--- src/rtl/multi_cycle_control_fsm_pkg.sv ---
// Shared constants for the multi-cycle MIPS control FSM:
// opcodes, state codes, ALU/mux selects and the opcode class bundle.
package mc_ctrl_pkg;

  localparam logic [5:0] OP_RTYPE = 6'b000000;
  localparam logic [5:0] OP_J     = 6'b000010;
  localparam logic [5:0] OP_BEQ   = 6'b000100;
  localparam logic [5:0] OP_BNE   = 6'b000101;
  localparam logic [5:0] OP_ADDI  = 6'b001000;
  localparam logic [5:0] OP_ADDIU = 6'b001001;
  localparam logic [5:0] OP_SLTI  = 6'b001010;
  localparam logic [5:0] OP_SLTIU = 6'b001011;
  localparam logic [5:0] OP_ANDI  = 6'b001100;
  localparam logic [5:0] OP_ORI   = 6'b001101;
  localparam logic [5:0] OP_LW    = 6'b100011;
  localparam logic [5:0] OP_SW    = 6'b101011;

  localparam logic [3:0] ALU_ADD   = 4'b0000;
  localparam logic [3:0] ALU_SUB   = 4'b0001;
  localparam logic [3:0] ALU_RTYPE = 4'b0010;

  localparam logic [1:0] SRCB_REG  = 2'b00;
  localparam logic [1:0] SRCB_FOUR = 2'b01;
  localparam logic [1:0] SRCB_IMM  = 2'b10;
  localparam logic [1:0] SRCB_IMMS = 2'b11;

  localparam logic [1:0] PCS_ALU    = 2'b00;
  localparam logic [1:0] PCS_ALUOUT = 2'b01;
  localparam logic [1:0] PCS_JUMP   = 2'b10;

  localparam logic [3:0] S_RST       = 4'd0;
  localparam logic [3:0] S_FETCH     = 4'd1;
  localparam logic [3:0] S_DECODE    = 4'd2;
  localparam logic [3:0] S_MEM_ADDR  = 4'd3;
  localparam logic [3:0] S_MEM_READ  = 4'd4;
  localparam logic [3:0] S_MEM_WB    = 4'd5;
  localparam logic [3:0] S_MEM_WRITE = 4'd6;
  localparam logic [3:0] S_R_EXEC    = 4'd7;
  localparam logic [3:0] S_R_WB      = 4'd8;
  localparam logic [3:0] S_I_EXEC    = 4'd9;
  localparam logic [3:0] S_I_WB      = 4'd10;
  localparam logic [3:0] S_BRANCH    = 4'd11;
  localparam logic [3:0] S_JUMP      = 4'd12;
  localparam logic [3:0] S_ILLEGAL   = 4'd13;

  typedef struct packed {
    logic rtype;
    logic lw;
    logic sw;
    logic beq;
    logic bne;
    logic j;
    logic imm;
    logic imm_unsigned;
    logic illegal;
  } op_class_t;

  function automatic logic [3:0] alu_imm(input logic [5:0] op);
    return {1'b1, op[2:0]};
  endfunction

endpackage

--- src/rtl/multi_cycle_control_fsm_if.sv ---
// Controller <-> datapath bundle: IR opcode and memory ready in,
// datapath enables and mux selects out.
interface multi_cycle_control_fsm_if;
  logic [5:0] opcode;
  logic       mem_ready;
  logic       PCWrite;
  logic       PCWriteCond;
  logic       PCWriteCondNE;
  logic [1:0] PCSource;
  logic       IorD;
  logic       MemRead;
  logic       MemWrite;
  logic       IRWrite;
  logic       RegDst;
  logic       MemtoReg;
  logic       RegWrite;
  logic       ALUSrcA;
  logic [1:0] ALUSrcB;
  logic [3:0] ALUop;
  logic       Unsigned;
  logic       instr_done;
  logic       illegal_op;

  modport master (
    input  opcode, mem_ready,
    output PCWrite, PCWriteCond, PCWriteCondNE, PCSource,
    output IorD, MemRead, MemWrite, IRWrite,
    output RegDst, MemtoReg, RegWrite,
    output ALUSrcA, ALUSrcB, ALUop, Unsigned,
    output instr_done, illegal_op
  );

  modport slave (
    output opcode, mem_ready,
    input  PCWrite, PCWriteCond, PCWriteCondNE, PCSource,
    input  IorD, MemRead, MemWrite, IRWrite,
    input  RegDst, MemtoReg, RegWrite,
    input  ALUSrcA, ALUSrcB, ALUop, Unsigned,
    input  instr_done, illegal_op
  );
endinterface

--- src/rtl/multi_cycle_control_fsm_decode.sv ---
// Combinational opcode classifier; exactly one class bit is set.
module mc_opcode_decode
  import mc_ctrl_pkg::*;
(
  input  logic [5:0] opcode,
  output op_class_t  cls
);

  always_comb begin
    cls = '0;
    unique case (1'b1)
      (opcode == OP_RTYPE): cls.rtype = 1'b1;
      (opcode == OP_LW):    cls.lw    = 1'b1;
      (opcode == OP_SW):    cls.sw    = 1'b1;
      (opcode == OP_BEQ):   cls.beq   = 1'b1;
      (opcode == OP_BNE):   cls.bne   = 1'b1;
      (opcode == OP_J):     cls.j     = 1'b1;
      (opcode == OP_ADDIU),
      (opcode == OP_SLTIU): cls.imm_unsigned = 1'b1;
      (opcode == OP_ADDI),
      (opcode == OP_SLTI),
      (opcode == OP_ANDI),
      (opcode == OP_ORI):   cls.imm = 1'b1;
      default:              cls.illegal = 1'b1;
    endcase
  end

endmodule

--- src/rtl/multi_cycle_control_fsm.sv ---
// Multi-cycle MIPS sequencer: state register, next-state logic and
// Moore output decode (only FETCH/MEM_WRITE look at mem_ready).
module multi_cycle_control_fsm
  import mc_ctrl_pkg::*;
#(
  parameter bit USE_MEM_READY = 1'b1,
  parameter int STATE_W       = 4
) (
  input  logic                       clk,
  input  logic                       reset,
  multi_cycle_control_fsm_if.master  bus
);

  typedef enum logic [STATE_W-1:0] {
    ST_RST       = STATE_W'(S_RST),
    ST_FETCH     = STATE_W'(S_FETCH),
    ST_DECODE    = STATE_W'(S_DECODE),
    ST_MEM_ADDR  = STATE_W'(S_MEM_ADDR),
    ST_MEM_READ  = STATE_W'(S_MEM_READ),
    ST_MEM_WB    = STATE_W'(S_MEM_WB),
    ST_MEM_WRITE = STATE_W'(S_MEM_WRITE),
    ST_R_EXEC    = STATE_W'(S_R_EXEC),
    ST_R_WB      = STATE_W'(S_R_WB),
    ST_I_EXEC    = STATE_W'(S_I_EXEC),
    ST_I_WB      = STATE_W'(S_I_WB),
    ST_BRANCH    = STATE_W'(S_BRANCH),
    ST_JUMP      = STATE_W'(S_JUMP),
    ST_ILLEGAL   = STATE_W'(S_ILLEGAL)
  } state_e;

  state_e    state;
  op_class_t cls;
  logic      ready;

  assign ready = USE_MEM_READY ? bus.mem_ready : 1'b1;

  mc_opcode_decode u_dec (
    .opcode (bus.opcode),
    .cls    (cls)
  );

  always_ff @(posedge clk or posedge reset) begin
    if (reset) begin
      state <= ST_RST;
    end else begin
      unique case (state)
        ST_RST:       state <= ST_FETCH;
        ST_FETCH:     if (ready) state <= ST_DECODE;
        ST_DECODE: begin
          unique case (1'b1)
            cls.rtype:                state <= ST_R_EXEC;
            cls.lw, cls.sw:           state <= ST_MEM_ADDR;
            cls.beq, cls.bne:         state <= ST_BRANCH;
            cls.j:                    state <= ST_JUMP;
            cls.imm, cls.imm_unsigned: state <= ST_I_EXEC;
            cls.illegal:              state <= ST_ILLEGAL;
            default:                  state <= ST_ILLEGAL;
          endcase
        end
        ST_MEM_ADDR:  state <= cls.lw ? ST_MEM_READ : ST_MEM_WRITE;
        ST_MEM_READ:  if (ready) state <= ST_MEM_WB;
        ST_MEM_WRITE: if (ready) state <= ST_FETCH;
        ST_R_EXEC:    state <= ST_R_WB;
        ST_I_EXEC:    state <= ST_I_WB;
        ST_ILLEGAL:   state <= ST_ILLEGAL;
        ST_MEM_WB, ST_R_WB, ST_I_WB,
        ST_BRANCH, ST_JUMP:
                      state <= ST_FETCH;
        default:      state <= ST_RST;
      endcase
    end
  end

  always_comb begin
    bus.PCWrite       = 1'b0;
    bus.PCWriteCond   = 1'b0;
    bus.PCWriteCondNE = 1'b0;
    bus.PCSource      = PCS_ALU;
    bus.IorD          = 1'b0;
    bus.MemRead       = 1'b0;
    bus.MemWrite      = 1'b0;
    bus.IRWrite       = 1'b0;
    bus.RegDst        = 1'b0;
    bus.MemtoReg      = 1'b0;
    bus.RegWrite      = 1'b0;
    bus.ALUSrcA       = 1'b0;
    bus.ALUSrcB       = SRCB_REG;
    bus.ALUop         = ALU_ADD;
    bus.Unsigned      = 1'b0;
    bus.instr_done    = 1'b0;
    bus.illegal_op    = 1'b0;
    unique case (state)
      ST_FETCH: begin
        bus.MemRead = 1'b1;
        bus.ALUSrcB = SRCB_FOUR;
        bus.IRWrite = ready;
        bus.PCWrite = ready;
      end
      ST_DECODE:  bus.ALUSrcB = SRCB_IMMS;
      ST_MEM_ADDR: begin
        bus.ALUSrcA = 1'b1;
        bus.ALUSrcB = SRCB_IMM;
      end
      ST_MEM_READ: begin
        bus.MemRead = 1'b1;
        bus.IorD    = 1'b1;
      end
      ST_MEM_WB: begin
        bus.RegWrite   = 1'b1;
        bus.MemtoReg   = 1'b1;
        bus.instr_done = 1'b1;
      end
      ST_MEM_WRITE: begin
        bus.MemWrite   = 1'b1;
        bus.IorD       = 1'b1;
        bus.instr_done = ready;
      end
      ST_R_EXEC: begin
        bus.ALUSrcA = 1'b1;
        bus.ALUop   = ALU_RTYPE;
      end
      ST_R_WB: begin
        bus.RegWrite   = 1'b1;
        bus.RegDst     = 1'b1;
        bus.instr_done = 1'b1;
      end
      ST_I_EXEC: begin
        bus.ALUSrcA  = 1'b1;
        bus.ALUSrcB  = SRCB_IMM;
        bus.ALUop    = alu_imm(bus.opcode);
        bus.Unsigned = cls.imm_unsigned;
      end
      ST_I_WB: begin
        bus.RegWrite   = 1'b1;
        bus.instr_done = 1'b1;
      end
      ST_BRANCH: begin
        bus.ALUSrcA       = 1'b1;
        bus.ALUop         = ALU_SUB;
        bus.PCSource      = PCS_ALUOUT;
        bus.PCWriteCond   = cls.beq;
        bus.PCWriteCondNE = cls.bne;
        bus.instr_done    = 1'b1;
      end
      ST_JUMP: begin
        bus.PCWrite    = 1'b1;
        bus.PCSource   = PCS_JUMP;
        bus.instr_done = 1'b1;
      end
      ST_ILLEGAL: bus.illegal_op = 1'b1;
      default: ;
    endcase
  end

endmodule

--- src/flat_wrapper.sv ---
// flat-port wrapper written by rule: the top's interface ports become plain ports
module multi_cycle_control_fsm_flat import mc_ctrl_pkg::*;
#(
  parameter bit USE_MEM_READY = 1'b1,
  parameter int STATE_W       = 4
)
  (clk, reset, bus_opcode, bus_mem_ready, bus_PCWrite, bus_PCWriteCond, bus_PCWriteCondNE, bus_PCSource, bus_IorD, bus_MemRead, bus_MemWrite, bus_IRWrite, bus_RegDst, bus_MemtoReg, bus_RegWrite, bus_ALUSrcA, bus_ALUSrcB, bus_ALUop, bus_Unsigned, bus_instr_done, bus_illegal_op);
  multi_cycle_control_fsm_if bus_i ();
  input  logic clk;
  input  logic reset;
  input wire logic [$bits(bus_i.opcode)-1:0] bus_opcode;
  input wire logic [$bits(bus_i.mem_ready)-1:0] bus_mem_ready;
  output wire logic [$bits(bus_i.PCWrite)-1:0] bus_PCWrite;
  output wire logic [$bits(bus_i.PCWriteCond)-1:0] bus_PCWriteCond;
  output wire logic [$bits(bus_i.PCWriteCondNE)-1:0] bus_PCWriteCondNE;
  output wire logic [$bits(bus_i.PCSource)-1:0] bus_PCSource;
  output wire logic [$bits(bus_i.IorD)-1:0] bus_IorD;
  output wire logic [$bits(bus_i.MemRead)-1:0] bus_MemRead;
  output wire logic [$bits(bus_i.MemWrite)-1:0] bus_MemWrite;
  output wire logic [$bits(bus_i.IRWrite)-1:0] bus_IRWrite;
  output wire logic [$bits(bus_i.RegDst)-1:0] bus_RegDst;
  output wire logic [$bits(bus_i.MemtoReg)-1:0] bus_MemtoReg;
  output wire logic [$bits(bus_i.RegWrite)-1:0] bus_RegWrite;
  output wire logic [$bits(bus_i.ALUSrcA)-1:0] bus_ALUSrcA;
  output wire logic [$bits(bus_i.ALUSrcB)-1:0] bus_ALUSrcB;
  output wire logic [$bits(bus_i.ALUop)-1:0] bus_ALUop;
  output wire logic [$bits(bus_i.Unsigned)-1:0] bus_Unsigned;
  output wire logic [$bits(bus_i.instr_done)-1:0] bus_instr_done;
  output wire logic [$bits(bus_i.illegal_op)-1:0] bus_illegal_op;
  assign bus_i.opcode = bus_opcode;
  assign bus_i.mem_ready = bus_mem_ready;
  assign bus_PCWrite = bus_i.PCWrite;
  assign bus_PCWriteCond = bus_i.PCWriteCond;
  assign bus_PCWriteCondNE = bus_i.PCWriteCondNE;
  assign bus_PCSource = bus_i.PCSource;
  assign bus_IorD = bus_i.IorD;
  assign bus_MemRead = bus_i.MemRead;
  assign bus_MemWrite = bus_i.MemWrite;
  assign bus_IRWrite = bus_i.IRWrite;
  assign bus_RegDst = bus_i.RegDst;
  assign bus_MemtoReg = bus_i.MemtoReg;
  assign bus_RegWrite = bus_i.RegWrite;
  assign bus_ALUSrcA = bus_i.ALUSrcA;
  assign bus_ALUSrcB = bus_i.ALUSrcB;
  assign bus_ALUop = bus_i.ALUop;
  assign bus_Unsigned = bus_i.Unsigned;
  assign bus_instr_done = bus_i.instr_done;
  assign bus_illegal_op = bus_i.illegal_op;
  multi_cycle_control_fsm #(.USE_MEM_READY(USE_MEM_READY), .STATE_W(STATE_W)) u_core (.clk(clk), .reset(reset), .bus(bus_i));
endmodule
--- config.mk ---
export PLATFORM = asap7
export DESIGN_NAME = multi_cycle_control_fsm_flat
export DESIGN_NICKNAME = d
export VERILOG_FILES = /design/src/rtl/multi_cycle_control_fsm_pkg.sv /design/src/rtl/multi_cycle_control_fsm_if.sv /design/src/rtl/multi_cycle_control_fsm_decode.sv /design/src/rtl/multi_cycle_control_fsm.sv /design/src/flat_wrapper.sv
export SDC_FILE = /design/constraint.sdc
export NUM_CORES = 1
export LEC_CHECK = 0
export ABC_AREA = 1
export BUFFER_PORTS_ARGS = -buffer_cell BUFx4_ASAP7_75t_R
export CAP_MARGIN = 20
export CORE_MARGIN = 2
export CORE_UTILIZATION = 55
export CORNER = TC
export CTS_BUF_LIST = BUFx16f_ASAP7_75t_R
export DETAILED_ROUTE_END_ITERATION = 10
export HOLD_SLACK_MARGIN = 8.0
export PLACE_DENSITY = 0.95
export SLEW_MARGIN = 30
export SYNTH_ARGS = -nofsm -noshare
export SYNTH_HDL_FRONTEND = slang
export SYNTH_SLANG_ARGS = --single-unit
export TNS_END_PERCENT = 10
--- constraint.sdc ---
# times in ps, capacitances in fF
create_clock -name clk -period 639 [get_ports clk]
set_input_delay 63.9 -clock clk [delete_from_list [all_inputs] [get_ports clk]]
set_output_delay 63.9 -clock clk [all_outputs]
set_load 5 [all_outputs]
* Yosys cells after proc, flatten, opt, wreduce, memory -nomap -nowiden
Cells that the tools add are included.
** Cells by class
- Equal/unequal tests :: 27
- Multiplexer cells :: 31
- Reductions and logical operators :: 15
** Operators with widths (count)
- $eq A6 B4 Y1 const B :: 6
- $pmux W4 S9 :: 1
- $eq A4 B4 Y1 const B :: 6
- $mux W1 :: 20
- $pmux W4 S5 :: 1
- $eq A4 B3 Y1 const B :: 4
- $reduce_or A2 Y1 :: 7
- $eq A6 B3 Y1 const B :: 2
- $eq A6 B6 Y1 const B :: 2
- $mux W4 :: 3
- $pmux W4 S3 :: 1
- $eq A4 B2 Y1 const B :: 2
- $reduce_or A4 Y1 :: 2
- $eq A6 B2 Y1 const B :: 1
- $logic_not A6 Y1 :: 1
- $ne A2 B2 Y1 const B :: 3
- $pmux W2 S3 :: 1
- $reduce_or A6 Y1 :: 1
- $reduce_or A5 Y1 :: 1
- $eq A4 B1 Y1 const B :: 1
- $logic_not A4 Y1 :: 1
- $pmux W1 S2 :: 2
- $pmux W2 S2 :: 1
- $reduce_and A3 Y1 :: 1
- 2 further kinds :: 2
** Word-level totals
- Bits in registers :: 4
- Output and inout bits :: 22
- Word-level logic and storage cells :: 74

* Longest topological paths before layout
Gate-level depths: netlist of the first run.
- Word-level depth :: 6
- Depth in mapped cells :: 7
- Depth with buffers taken out :: 6

* By module
A second synthesis of the first run with hierarchy kept.
** Second synthesis, totals
- Cell total of the unflattened synthesis :: 134
- Area total of the unflattened synthesis :: 14.536 sq um
** Modules (own cells, without submodules)
- multi_cycle_control_fsm :: instances 1, cells each 96, area an instance 10.600 sq um, seq. area each 1.516 sq um
- mc_opcode_decode :: instances 1, cells each 38, area an instance 3.937 sq um, seq. area each 0.000 sq um

* Worst setup path after synthesis of the first run
OpenSTA, ideal clock, no wires.
- Path type :: register to output
- From :: register u_core.state[1]
- To :: output port bus_instr_done
- Data arrival time :: 224.2 ps
- Setup slack :: 350.9 ps
- Cell stages (with the launch flop) :: 7
- Path buffers :: 1
- Cell sequence :: DFFASRHQNx1 > BUFx6f > INVx3 > NOR2x2 > AND2x4 > AO21x2 > OR3x1
** Between the ends
- Longest elaborated chain between the ends :: 3
- Elaborated cells on any way between the ends :: 8
- Those cells by class :: 6 x eq/ne; 1 x mux; 1 x reduce/logical
** Ends and longest elaborated chain
- from (decl) :: RTL line multi_cycle_control_fsm.sv:31 : state_e state;
- from (signal assigned) :: RTL line multi_cycle_control_fsm.sv:60 : ST_MEM_ADDR: state <= cls.lw ? ST_MEM_READ : ST_MEM_WRITE;
- $eq A4 B3 Y1 or $eq A4 B4 Y1 (tied branches) :: RTL line multi_cycle_control_fsm.sv:92 : unique case (state)
- $reduce_or A5 Y1 (no line)
- $pmux W1 S2 (*) :: RTL line multi_cycle_control_fsm.sv:92
- to (decl) :: RTL line flat_wrapper.sv:28 : output wire logic [$bits(bus_i.instr_done)-1:0] bus_instr_done;
Mark *: on every way between the ends. The rest lies on a longest branch, timed or not.

* Worst setup path in the final report of the first run
- From :: register u_core.state[0]
- To :: output port bus_instr_done
Same word-level chain as after synthesis.

==> results.sh, run 1 <==
export IMPL_synth_most_common_cell="NAND2x1"
export IMPL_end_kind="output pin"
export IMPL_dp_worst_setup_slack_ps=314
export IMPL_synthArstFlopShare_pct=100
export IMPL_crit_required_ps=575
export IMPL_crit_path_max_fanout=9
export IMPL_area_growth_pct=36.6
export IMPL_largest_registers="u_core.state x4"
export IMPL_ctsHoldBuffers=0
export IMPL_rows=16
export IMPL_setup_viol=0
export IMPL_ctsResizeCount=0
export IMPL_gp_congestion=0.512
export IMPL_worst_slack_ps=276
export IMPL_diodes=0
export IMPL_numCtsBuffers=3
export IMPL_die_height_um=8.65
export IMPL_peakVddDrop_mv=5.46
export IMPL_nFillCells=101
export IMPL_port_buffers=30
export IMPL_post_cts_setup_buffers=0
export IMPL_wl_um=286
export IMPL_crit_slowest_cell="DFFASRHQNx1"
export IMPL_syn_avg_cell_area_um2=0.107
export IMPL_wl_per_cell_um=1.65
export IMPL_dp_cells=170
export IMPL_tns_ps=0
export IMPL_path_class="flop to output pin"
export IMPL_grt_pass1_vias=955
export IMPL_hold_class="input pin to asynchronous set/reset pin"
export IMPL_drive_gt1_share_pct=38.3
export IMPL_largest_reg_flops=4
export IMPL_drc=0
export IMPL_grt_max_degree=10
export IMPL_arrival_ps=300
export IMPL_hpwlAfterDp_um=241
export IMPL_busiest_layer="M2"
export IMPL_yosys_register_bits=4
export IMPL_yosysUniqueCellTypes=27
export IMPL_rrSetupSlack_ps=362
export IMPL_path_cells="NOR2x2 -> AND2x4 -> AO21x2 -> OR3x1 -> BUFx4"
export IMPL_p_leak_uw=0.0153
export IMPL_grt_overflow=0
export IMPL_netlist_top_cell_by_area="DFFASRHQNx1"
export IMPL_worst_slew_pin_slew_ps=109
export IMPL_cp_start_kind="flop"
export IMPL_die_x_um=8.65
export IMPL_report_final_slew_viol_count=0
export IMPL_drt_iter0_markers=6
export IMPL_slew_headroom_pct=66.1
export IMPL_max_flop_register="u_core.state"
export IMPL_min_period_ps=363
export IMPL_antenna_left=0
export IMPL_final_core_util_pct=82.0
export IMPL_synthTopCellsByCount="16 x NAND2x1, 15 x NOR2x1, 14 x INVx1"
export IMPL_critical_path_max_stage_delay_ps=100
export IMPL_grt_m2_usage_pct=9.26
export IMPL_status="complete, no violations"
export IMPL_final_cell_area_um2=16.3
export IMPL_rsz0062_at_grt="false"
export IMPL_grt_util_all_layers_pct=4.86
export IMPL_hold_violations=0
export IMPL_max_freq_mhz=2750
export IMPL_cts_buffer_depth=2
export IMPL_cts_root_buf="BUFx16f"
export IMPL_grt_pass1_wl_um=463
export IMPL_dpl_cell_area_um2=15.3
export IMPL_ys_seq_area_share_pct=12.7
export IMPL_cts_tree="done"
export IMPL_yosys_warnings=1
export IMPL_clock_sinks=4
export IMPL_initial_core_util_pct=60.0
export IMPL_clk_latency_ps=34
export IMPL_finalClockSkew_ps=0.715
export IMPL_fin_nets=152
export IMPL_synth_cells=111
export IMPL_synth_area_um2=11.9
export IMPL_stdcell_count=173
export IMPL_grt_use_m3_pct=9.14
export IMPL_m4_usage_pct=1.93
export IMPL_dieArea_um2=74.8
export IMPL_fin_crit_sh_pct=56.9
export IMPL_ioPinCount=31
export IMPL_synth_ff_type="DFFASRHQNx1"
export IMPL_core_um2=19.8
export IMPL_drt_pass1_iter_count=2
export IMPL_p_per_area_nw_per_um2=10900
export IMPL_synth_top_cells_by_area="DFFASRHQNx1 13%, NAND2x1 12%, NOR2x1 11%, AOI21x1 8.8%, NAND3x1 8.1%"
export IMPL_route_vias_total=978
export IMPL_h_tree_depth=1
export IMPL_path_clk_slew_ps=7
export IMPL_synth_top_area_share_pct=12.7
export IMPL_avgViaCountPerCell=5.65
export IMPL_maxCapViolations=0
[final cells by class]
type,instances,area (µm²),share of cell area [%]
tap,32,0.933,5.74
tie,4,0.175,1.08
inverter,19,0.948,5.83
clock buffer,3,0.962,5.92
timing repair buffer,30,3.06,18.8
sequential,4,1.52,9.33
multi-input combinational,81,8.66,53.3
[logic make-up after synthesis]
group / Yosys count / synth area share, %
AO/OA/AOI/OAI: 19 / 18.3
flip-flops: 4 / 12.7
other: 1 / 0.368
AND/OR/NAND/NOR: 62 / 54.5
buffers and inverters: 25 / 14.1
[critical path, delay by kind of cell (launching register included)]
kind,cells,cell delay [ps]
and+or+nand+nor,3,107
AOI/OAI and AO/OA,1,26
buffers and inverters,1,31
DFF,1,100
[metrics by stage]
step | hold WS, ps | total power (µW)
after floorplan | 51.4 | 117
after global placement | 76.8 | 138
after detailed placement | 77.3 | 139
after CTS | 42.4 | 178
after global routing | 43.7 | 183
final | 43.4 | 177
[layer usage]
layer,wire length [µm],part of all wire (%),vias up
M4,32,11,13
M1,-,-,403
M2,100,35,502
M3,132,46,60
M7,0,0,-
M6,0,0,0
M5,21,7.3,0
[final timing paths]
| kind | startpoint | depth (start not counted) | to |
|---|---|---|---|
| hold / removal | reset | 2 | u_core.state[3] |
| hold reg to reg | u_core.state[2] | 2 | u_core.state[2] |
| max in group asynchronous | reset | 2 | u_core.state[0] |
| min in group clk | bus_mem_ready | 3 | u_core.state[0] |
| setup reg to reg | u_core.state[0] | 5 | u_core.state[1] |
| setup / recovery | u_core.state[0] | 5 | bus_instr_done |
[where the power goes]
part           switching [µW]  total [µW]  internal, µW
sequential               12.2        25.0          12.8
clock                    6.15        38.4          32.3
combinational            67.5         114          46.2
total                    85.9         177          91.2
[cell usage in the layout (no fill, tap or decap), drive strengths merged]
master,n
NOR2,17
AOI211,1
NOR3,2
AND3,4
AOI22,1
OR3,1
BUF,33
INV,19
DFFASRHQN,4
AND4,3
AO21,5
OAI21,3
TIEHI,4
AOI21,9
NAND2,17
AND2,11
NAND3,7
Power figures use the tool's default switching activity.
==> run 2: changes to the inputs <==
--- a/config.mk
+++ b/config.mk
@@ -9,12 +9,12 @@
 export BUFFER_PORTS_ARGS = -buffer_cell BUFx4_ASAP7_75t_R
 export CAP_MARGIN = 20
 export CORE_MARGIN = 2
-export CORE_UTILIZATION = 55
+export CORE_UTILIZATION = 46
 export CORNER = TC
 export CTS_BUF_LIST = BUFx16f_ASAP7_75t_R
 export DETAILED_ROUTE_END_ITERATION = 10
 export HOLD_SLACK_MARGIN = 8.0
-export PLACE_DENSITY = 0.95
+export PLACE_DENSITY = 0.88
 export SLEW_MARGIN = 30
 export SYNTH_ARGS = -nofsm -noshare
 export SYNTH_HDL_FRONTEND = slang
==> constraint.sdc (replaced) <==
# times in ps, capacitances in fF
create_clock -name clk -period 310 [get_ports clk]
set_input_delay 31 -clock clk [delete_from_list [all_inputs] [get_ports clk]]
set_output_delay 31 -clock clk [all_outputs]
set_load 5 [all_outputs]
==> run 2 against run 1 <==
Via count is 0.72% lower. Cell count increased by 5.8%. Sequential power is 39% higher. Highest routed layer unchanged. Design area increased by 4.7%. First-iteration DRC count increased to 3.7 times the previous value. Combinational power increased by 140%. Sequential share of layout area down 0.42 points.
==> results.sh, run 2 (same netlist as run 1, synthesis figures left out) <==
export IMPL_final_common_cell="BUFx4"
export IMPL_path_clk_slew_ps=6
export IMPL_max_flop_register="u_core.state"
export IMPL_end_kind="output pin"
export IMPL_ioPinCount=31
export IMPL_setup_viol=0
export IMPL_drt_pass1_iter_count=3
export IMPL_power_switching_uw=181
export IMPL_swShare_pct=47.0
export IMPL_register_area_um2=1.52
export IMPL_wl_um=287
export IMPL_drt_iter0_markers=22
export IMPL_worstReg2RegStart="u_core.state[0]"
export IMPL_cts_root_buf="BUFx16f"
export IMPL_grt_overflow=0
export IMPL_antenna_left=0
export IMPL_multi_input_area_um2=8.66
export IMPL_m3_length_um=136
export IMPL_ctsHoldBuffers=0
export IMPL_p_int_uw=205
export IMPL_min_period_ps=302
export IMPL_hold_class="input pin to asynchronous set/reset pin"
export IMPL_cp_start_kind="flop"
export IMPL_die_x_um=9.09
export IMPL_grt_pass1_wl_um=478
export IMPL_largest_reg_flops=4
export IMPL_diodes=0
export IMPL_path_class="flop to output pin"
export IMPL_rows=18
export IMPL_crit_path_max_fanout=7
export IMPL_final_core_util_pct=69.7
export IMPL_fin_nets=158
export IMPL_wl_per_cell_um=1.57
export IMPL_grt_util_all_layers_pct=4.52
export IMPL_worst_slew_pin_slew_ps=60.8
export IMPL_report_final_slew_viol_count=0
export IMPL_hold_violations=0
export IMPL_combPwrFrac_pct=70.7
export IMPL_status="complete, no violations"
export IMPL_h_tree_depth=1
export IMPL_gp_congestion=0.513
export IMPL_port_buffers=30
export IMPL_clk_latency_ps=34
export IMPL_cts_buffer_depth=2
export IMPL_post_cts_setup_buffers=0
export IMPL_layout_common_cells="30 x BUFx4, 16 x NAND2x1, 15 x NOR2x1, 14 x INVx1, 10 x AND2x2"
export IMPL_slew_headroom_pct=81.0
export IMPL_largest_registers="u_core.state x4"
export IMPL_ctsResizeCount=0
export IMPL_wl_m2_um=100
export IMPL_grt_max_degree=9
export IMPL_die_height_um=9.09
export IMPL_peakVddDrop_mv=9.04
export IMPL_clock_sinks=4
export IMPL_nFillCells=162
export IMPL_fin_crit_sh_pct=97.3
export IMPL_core_um2=24.4
export IMPL_finalClockSkew_ps=0.607
export IMPL_maxCapViolations=0
export IMPL_startpoint="u_core.state[3]"
export IMPL_wl_m4_um=30
export IMPL_arrival_ps=271
export IMPL_initial_core_util_pct=48.7
export IMPL_tns_ps=0
export IMPL_cts_tree="done"
export IMPL_pwr_share_clk_pct=20.2
export IMPL_p_leak_uw=0.0162
export IMPL_numCtsBuffers=3
export IMPL_crit_required_ps=279
export IMPL_hpwlAfterDp_um=253
export IMPL_avgViaCountPerCell=5.31
export IMPL_drive_gt1_share_pct=40.8
export IMPL_drc=0
export IMPL_route_vias_total=971
export IMPL_max_freq_mhz=3320
export IMPL_sequentialPowerShare_pct=9.0
export IMPL_p_per_area_nw_per_um2=22700
export IMPL_dieArea_um2=82.5
export IMPL_rsz0062_at_grt="false"
export IMPL_area_growth_pct=43.0
export IMPL_grt_pass1_vias=1017
==> run 2: stage by stage <==
stage	hold slack [ps]	setup slack [ps]	power, µW	instances	cell area, µm²
final	10.6	8.36	386	183	17.0
after global routing	11.7	1.43	399	183	17.0
after CTS	10.5	0.679	379	181	16.7
after detailed placement	45.0	38.0	299	178	15.8
after global placement	44.4	41.8	295	178	15.8
after floorplan	18.5	54.8	242	114	12.0
==> run 2: path summary, 6_finish.rpt <==
kind | to | cells past startpoint | slack, ps
hold reg to reg | u_core.state[2] | 3 | 91
setup reg to reg | u_core.state[0] | 7 | 58
hold / removal | u_core.state[2] | 2 | 11
max in group asynchronous | u_core.state[0] | 2 | 288
setup / recovery | bus_PCWriteCond | 6 | 8
min in group clk | u_core.state[0] | 3 | 45
==> run 2: critical path: stages (launching register included) <==
cell and delay [ps]:
DFFASRHQNx1 78, BUFx3 38, NOR2x2 22, NAND2x1 20, INVx2 16, AND4x1 30, BUFx4 30
==> run 2: area by class of cell <==
cell class | instances | area share (%)
clock buffer | 3 | 5.66
inverter | 19 | 5.57
multi-input combinational | 81 | 50.9
sequential | 4 | 8.91
tap | 36 | 6.17
tie | 4 | 1.03
timing repair buffer | 36 | 21.8
==> run 2: power by group through the flow <==
stage | registers (µW) | logic (µW) | clock network (µW)
floorplan | 29.3 | 213 | 0
global route | 35.3 | 284 | 79.8
finish | 34.8 | 273 | 78.1
CTS | 44.9 | 255 | 78.7
detailed placement | 44.6 | 254 | 0
global placement | 44.0 | 251 | 0
==> run 2: metal layers <==
layer | vias to the layer above | GRT usage [%] | share of wire, %
M1 | 415 | - | -
M2 | 494 | 8.64 | 35
M3 | 49 | 9.36 | 47
M4 | 13 | 1.63 | 10
M5 | 0 | 2.32 | 6.6
M6 | 0 | 0 | 0
M7 | - | 0 | 0
==> run 3: changes to the inputs <==
--- a/config.mk
+++ b/config.mk
@@ -9,14 +9,16 @@
 export BUFFER_PORTS_ARGS = -buffer_cell BUFx4_ASAP7_75t_R
 export CAP_MARGIN = 20
 export CORE_MARGIN = 2
-export CORE_UTILIZATION = 46
+export CORE_UTILIZATION = 48
 export CORNER = TC
 export CTS_BUF_LIST = BUFx16f_ASAP7_75t_R
 export DETAILED_ROUTE_END_ITERATION = 10
 export HOLD_SLACK_MARGIN = 8.0
-export PLACE_DENSITY = 0.88
+export PLACE_DENSITY = 0.89
 export SLEW_MARGIN = 30
 export SYNTH_ARGS = -nofsm -noshare
 export SYNTH_HDL_FRONTEND = slang
+export SYNTH_HIERARCHICAL = 1
+export SYNTH_MINIMUM_KEEP_SIZE = 0
 export SYNTH_SLANG_ARGS = --single-unit
 export TNS_END_PERCENT = 10
==> run 3 against run 2 <==
Via count grew 8.8%. Count of clock-buffer cells in the layout unchanged. Cell count is 10% higher. Power increased by 3.4%. Sequential cell count unchanged. Die area rose by 6.3%. Setup slack worse by 0.12 ps. Clock power is 0.6% higher. Register-to-register slack better by 9 ps. Sequential power grew 14%.
==> results.sh, run 3 <==
export IMPL_status="complete, no violations"
export IMPL_crit_slowest_cell="DFFASRHQNx1"
export IMPL_grt_overflow=0
export IMPL_multi_input_area_um2=10.4
export IMPL_wl_m4_um=27
export IMPL_drc=0
export IMPL_grt_max_degree=11
export IMPL_yosys_warnings=34
export IMPL_hold_class="input pin to asynchronous set/reset pin"
export IMPL_rsz0062_at_grt="false"
export IMPL_ctsHoldBuffers=0
export IMPL_post_cts_setup_buffers=0
export IMPL_ioPinCount=31
export IMPL_rows=19
export IMPL_layout_common_cells="30 x BUFx4, 24 x NOR2x1, 19 x NAND2x1, 15 x INVx1, 10 x AND2x2"
export IMPL_max_freq_mhz=3310
export IMPL_die_x_um=9.37
export IMPL_p_per_area_nw_per_um2=21400
export IMPL_slew_headroom_pct=71.6
export IMPL_maxCapViolations=0
export IMPL_route_vias_total=1056
export IMPL_nFillCells=155
export IMPL_peakVddDrop_mv=8.97
export IMPL_stdcell_count=202
export IMPL_highest_layer="M5"
export IMPL_area_growth_pct=34.9
export IMPL_ctsResizeCount=0
export IMPL_fin_crit_sh_pct=97.3
export IMPL_p_leak_uw=0.0174
export IMPL_numCtsBuffers=3
export IMPL_end_kind="output pin"
export IMPL_wl_per_cell_um=1.52
export IMPL_dieArea_um2=87.7
export IMPL_worst_slack_ps=8.24
export IMPL_path_clk_slew_ps=7
export IMPL_setup_viol=0
export IMPL_path_cells="INVx2 -> NOR2x1 -> AO22x2 -> NOR2x1 -> NAND2x1 -> BUFx4"
export IMPL_cts_root_buf="BUFx16f"
export IMPL_max_flop_register="u_core/state"
export IMPL_m3_length_um=166
export IMPL_wl_m2_um=101
export IMPL_clk_latency_ps=34
export IMPL_grt_pass1_vias=1106
export IMPL_final_common_cell="BUFx4"
export IMPL_whs_ps=9.85
export IMPL_synth_cells=129
export IMPL_fin_nets=175
export IMPL_register_area_um2=1.52
export IMPL_avgViaCountPerCell=5.23
export IMPL_critical_path_max_stage_delay_ps=92
export IMPL_gp_congestion=0.493
export IMPL_largest_registers="u_core/state x4"
export IMPL_dp_worst_setup_slack_ps=46.0
export IMPL_drt_iter0_markers=5
export IMPL_cts_tree="done"
export IMPL_grt_util_all_layers_pct=4.59
export IMPL_diodes=0
export IMPL_largest_reg_flops=4
export IMPL_h_tree_depth=1
export IMPL_path_class="flop to output pin"
export IMPL_arrival_ps=271
export IMPL_port_buffers=30
export IMPL_finalClockSkew_ps=0.849
export IMPL_synth_area_um2=13.8
export IMPL_cp_start_kind="flop"
export IMPL_initial_core_util_pct=50.9
export IMPL_tns_ps=0
export IMPL_worst_slew_pin_slew_ps=90.8
export IMPL_core_um2=27.1
export IMPL_antenna_left=0
export IMPL_drive_gt1_share_pct=41.5
export IMPL_crit_required_ps=279
export IMPL_die_height_um=9.37
export IMPL_drt_pass1_iter_count=2
export IMPL_grt_pass1_wl_um=520
export IMPL_clock_sinks=4
export IMPL_hpwlAfterDp_um=276
export IMPL_cts_buffer_depth=2
export IMPL_wl_um=308
export IMPL_min_period_ps=302
export IMPL_critical_path_most_common_cell="NOR2x1"
export IMPL_crit_path_max_fanout=6
export IMPL_report_final_slew_viol_count=0
export IMPL_hold_violations=0
export IMPL_dp_cells=199
export IMPL_syn_avg_cell_area_um2=0.107
## run 3: layer usage
metal	track usage, %	vias to the layer above
M1	-	458
M2	7.81	539
M3	10.2	45
M4	2.22	14
M5	1.87	0
M6	0	0
M7	0	-
## run 3: worst max-delay path: cells and delay by family, from the launching register on
kind                   cells  cell delay, ps
buffers and inverters      2              64
and+or+nand+nor            3              46
AOI/OAI and AO/OA          1              34
DFF                        1              92
## run 3: area by class of cell
type | instances | share of cell area, %
multi-input combinational | 98 | 55.7
timing repair buffer | 33 | 17.8
clock buffer | 3 | 5.16
inverter | 22 | 6.25
tap | 38 | 5.94
tie | 4 | 0.938
sequential | 4 | 8.13
## run 3: worst paths after layout
check / startpoint / to / slack (ps) / depth (start not counted)
max: u_core/state[3] / bus_instr_done / 8 / 6
min: reset / u_core/state[2] / 10 / 2
max reg2reg: u_core/state[1] / u_core/state[2] / 67 / 6
min reg2reg: u_core/state[0] / u_core/state[2] / 95 / 3
max in group asynchronous: reset / u_core/state[1] / 288 / 2
min in group clk: bus_mem_ready / u_core/state[1] / 45 / 4
## run 3: report_power, final
group,internal [µW],switching (µW)
sequential,26.2,13.4
clock,66.5,12.1
combinational,107,174
## run 3: metrics by stage
| step | instance area (µm²) | util [%] | power, µW |
|---|---|---|---|
| after floorplan | 14.0 | - | 268 |
| after global placement | 17.7 | 65.1 | 318 |
| after detailed placement | 17.7 | 65.1 | 322 |
| after CTS | 18.6 | 68.7 | 402 |
| after global routing | 18.6 | 68.7 | 413 |
| final | 18.6 | 68.7 | 399 |
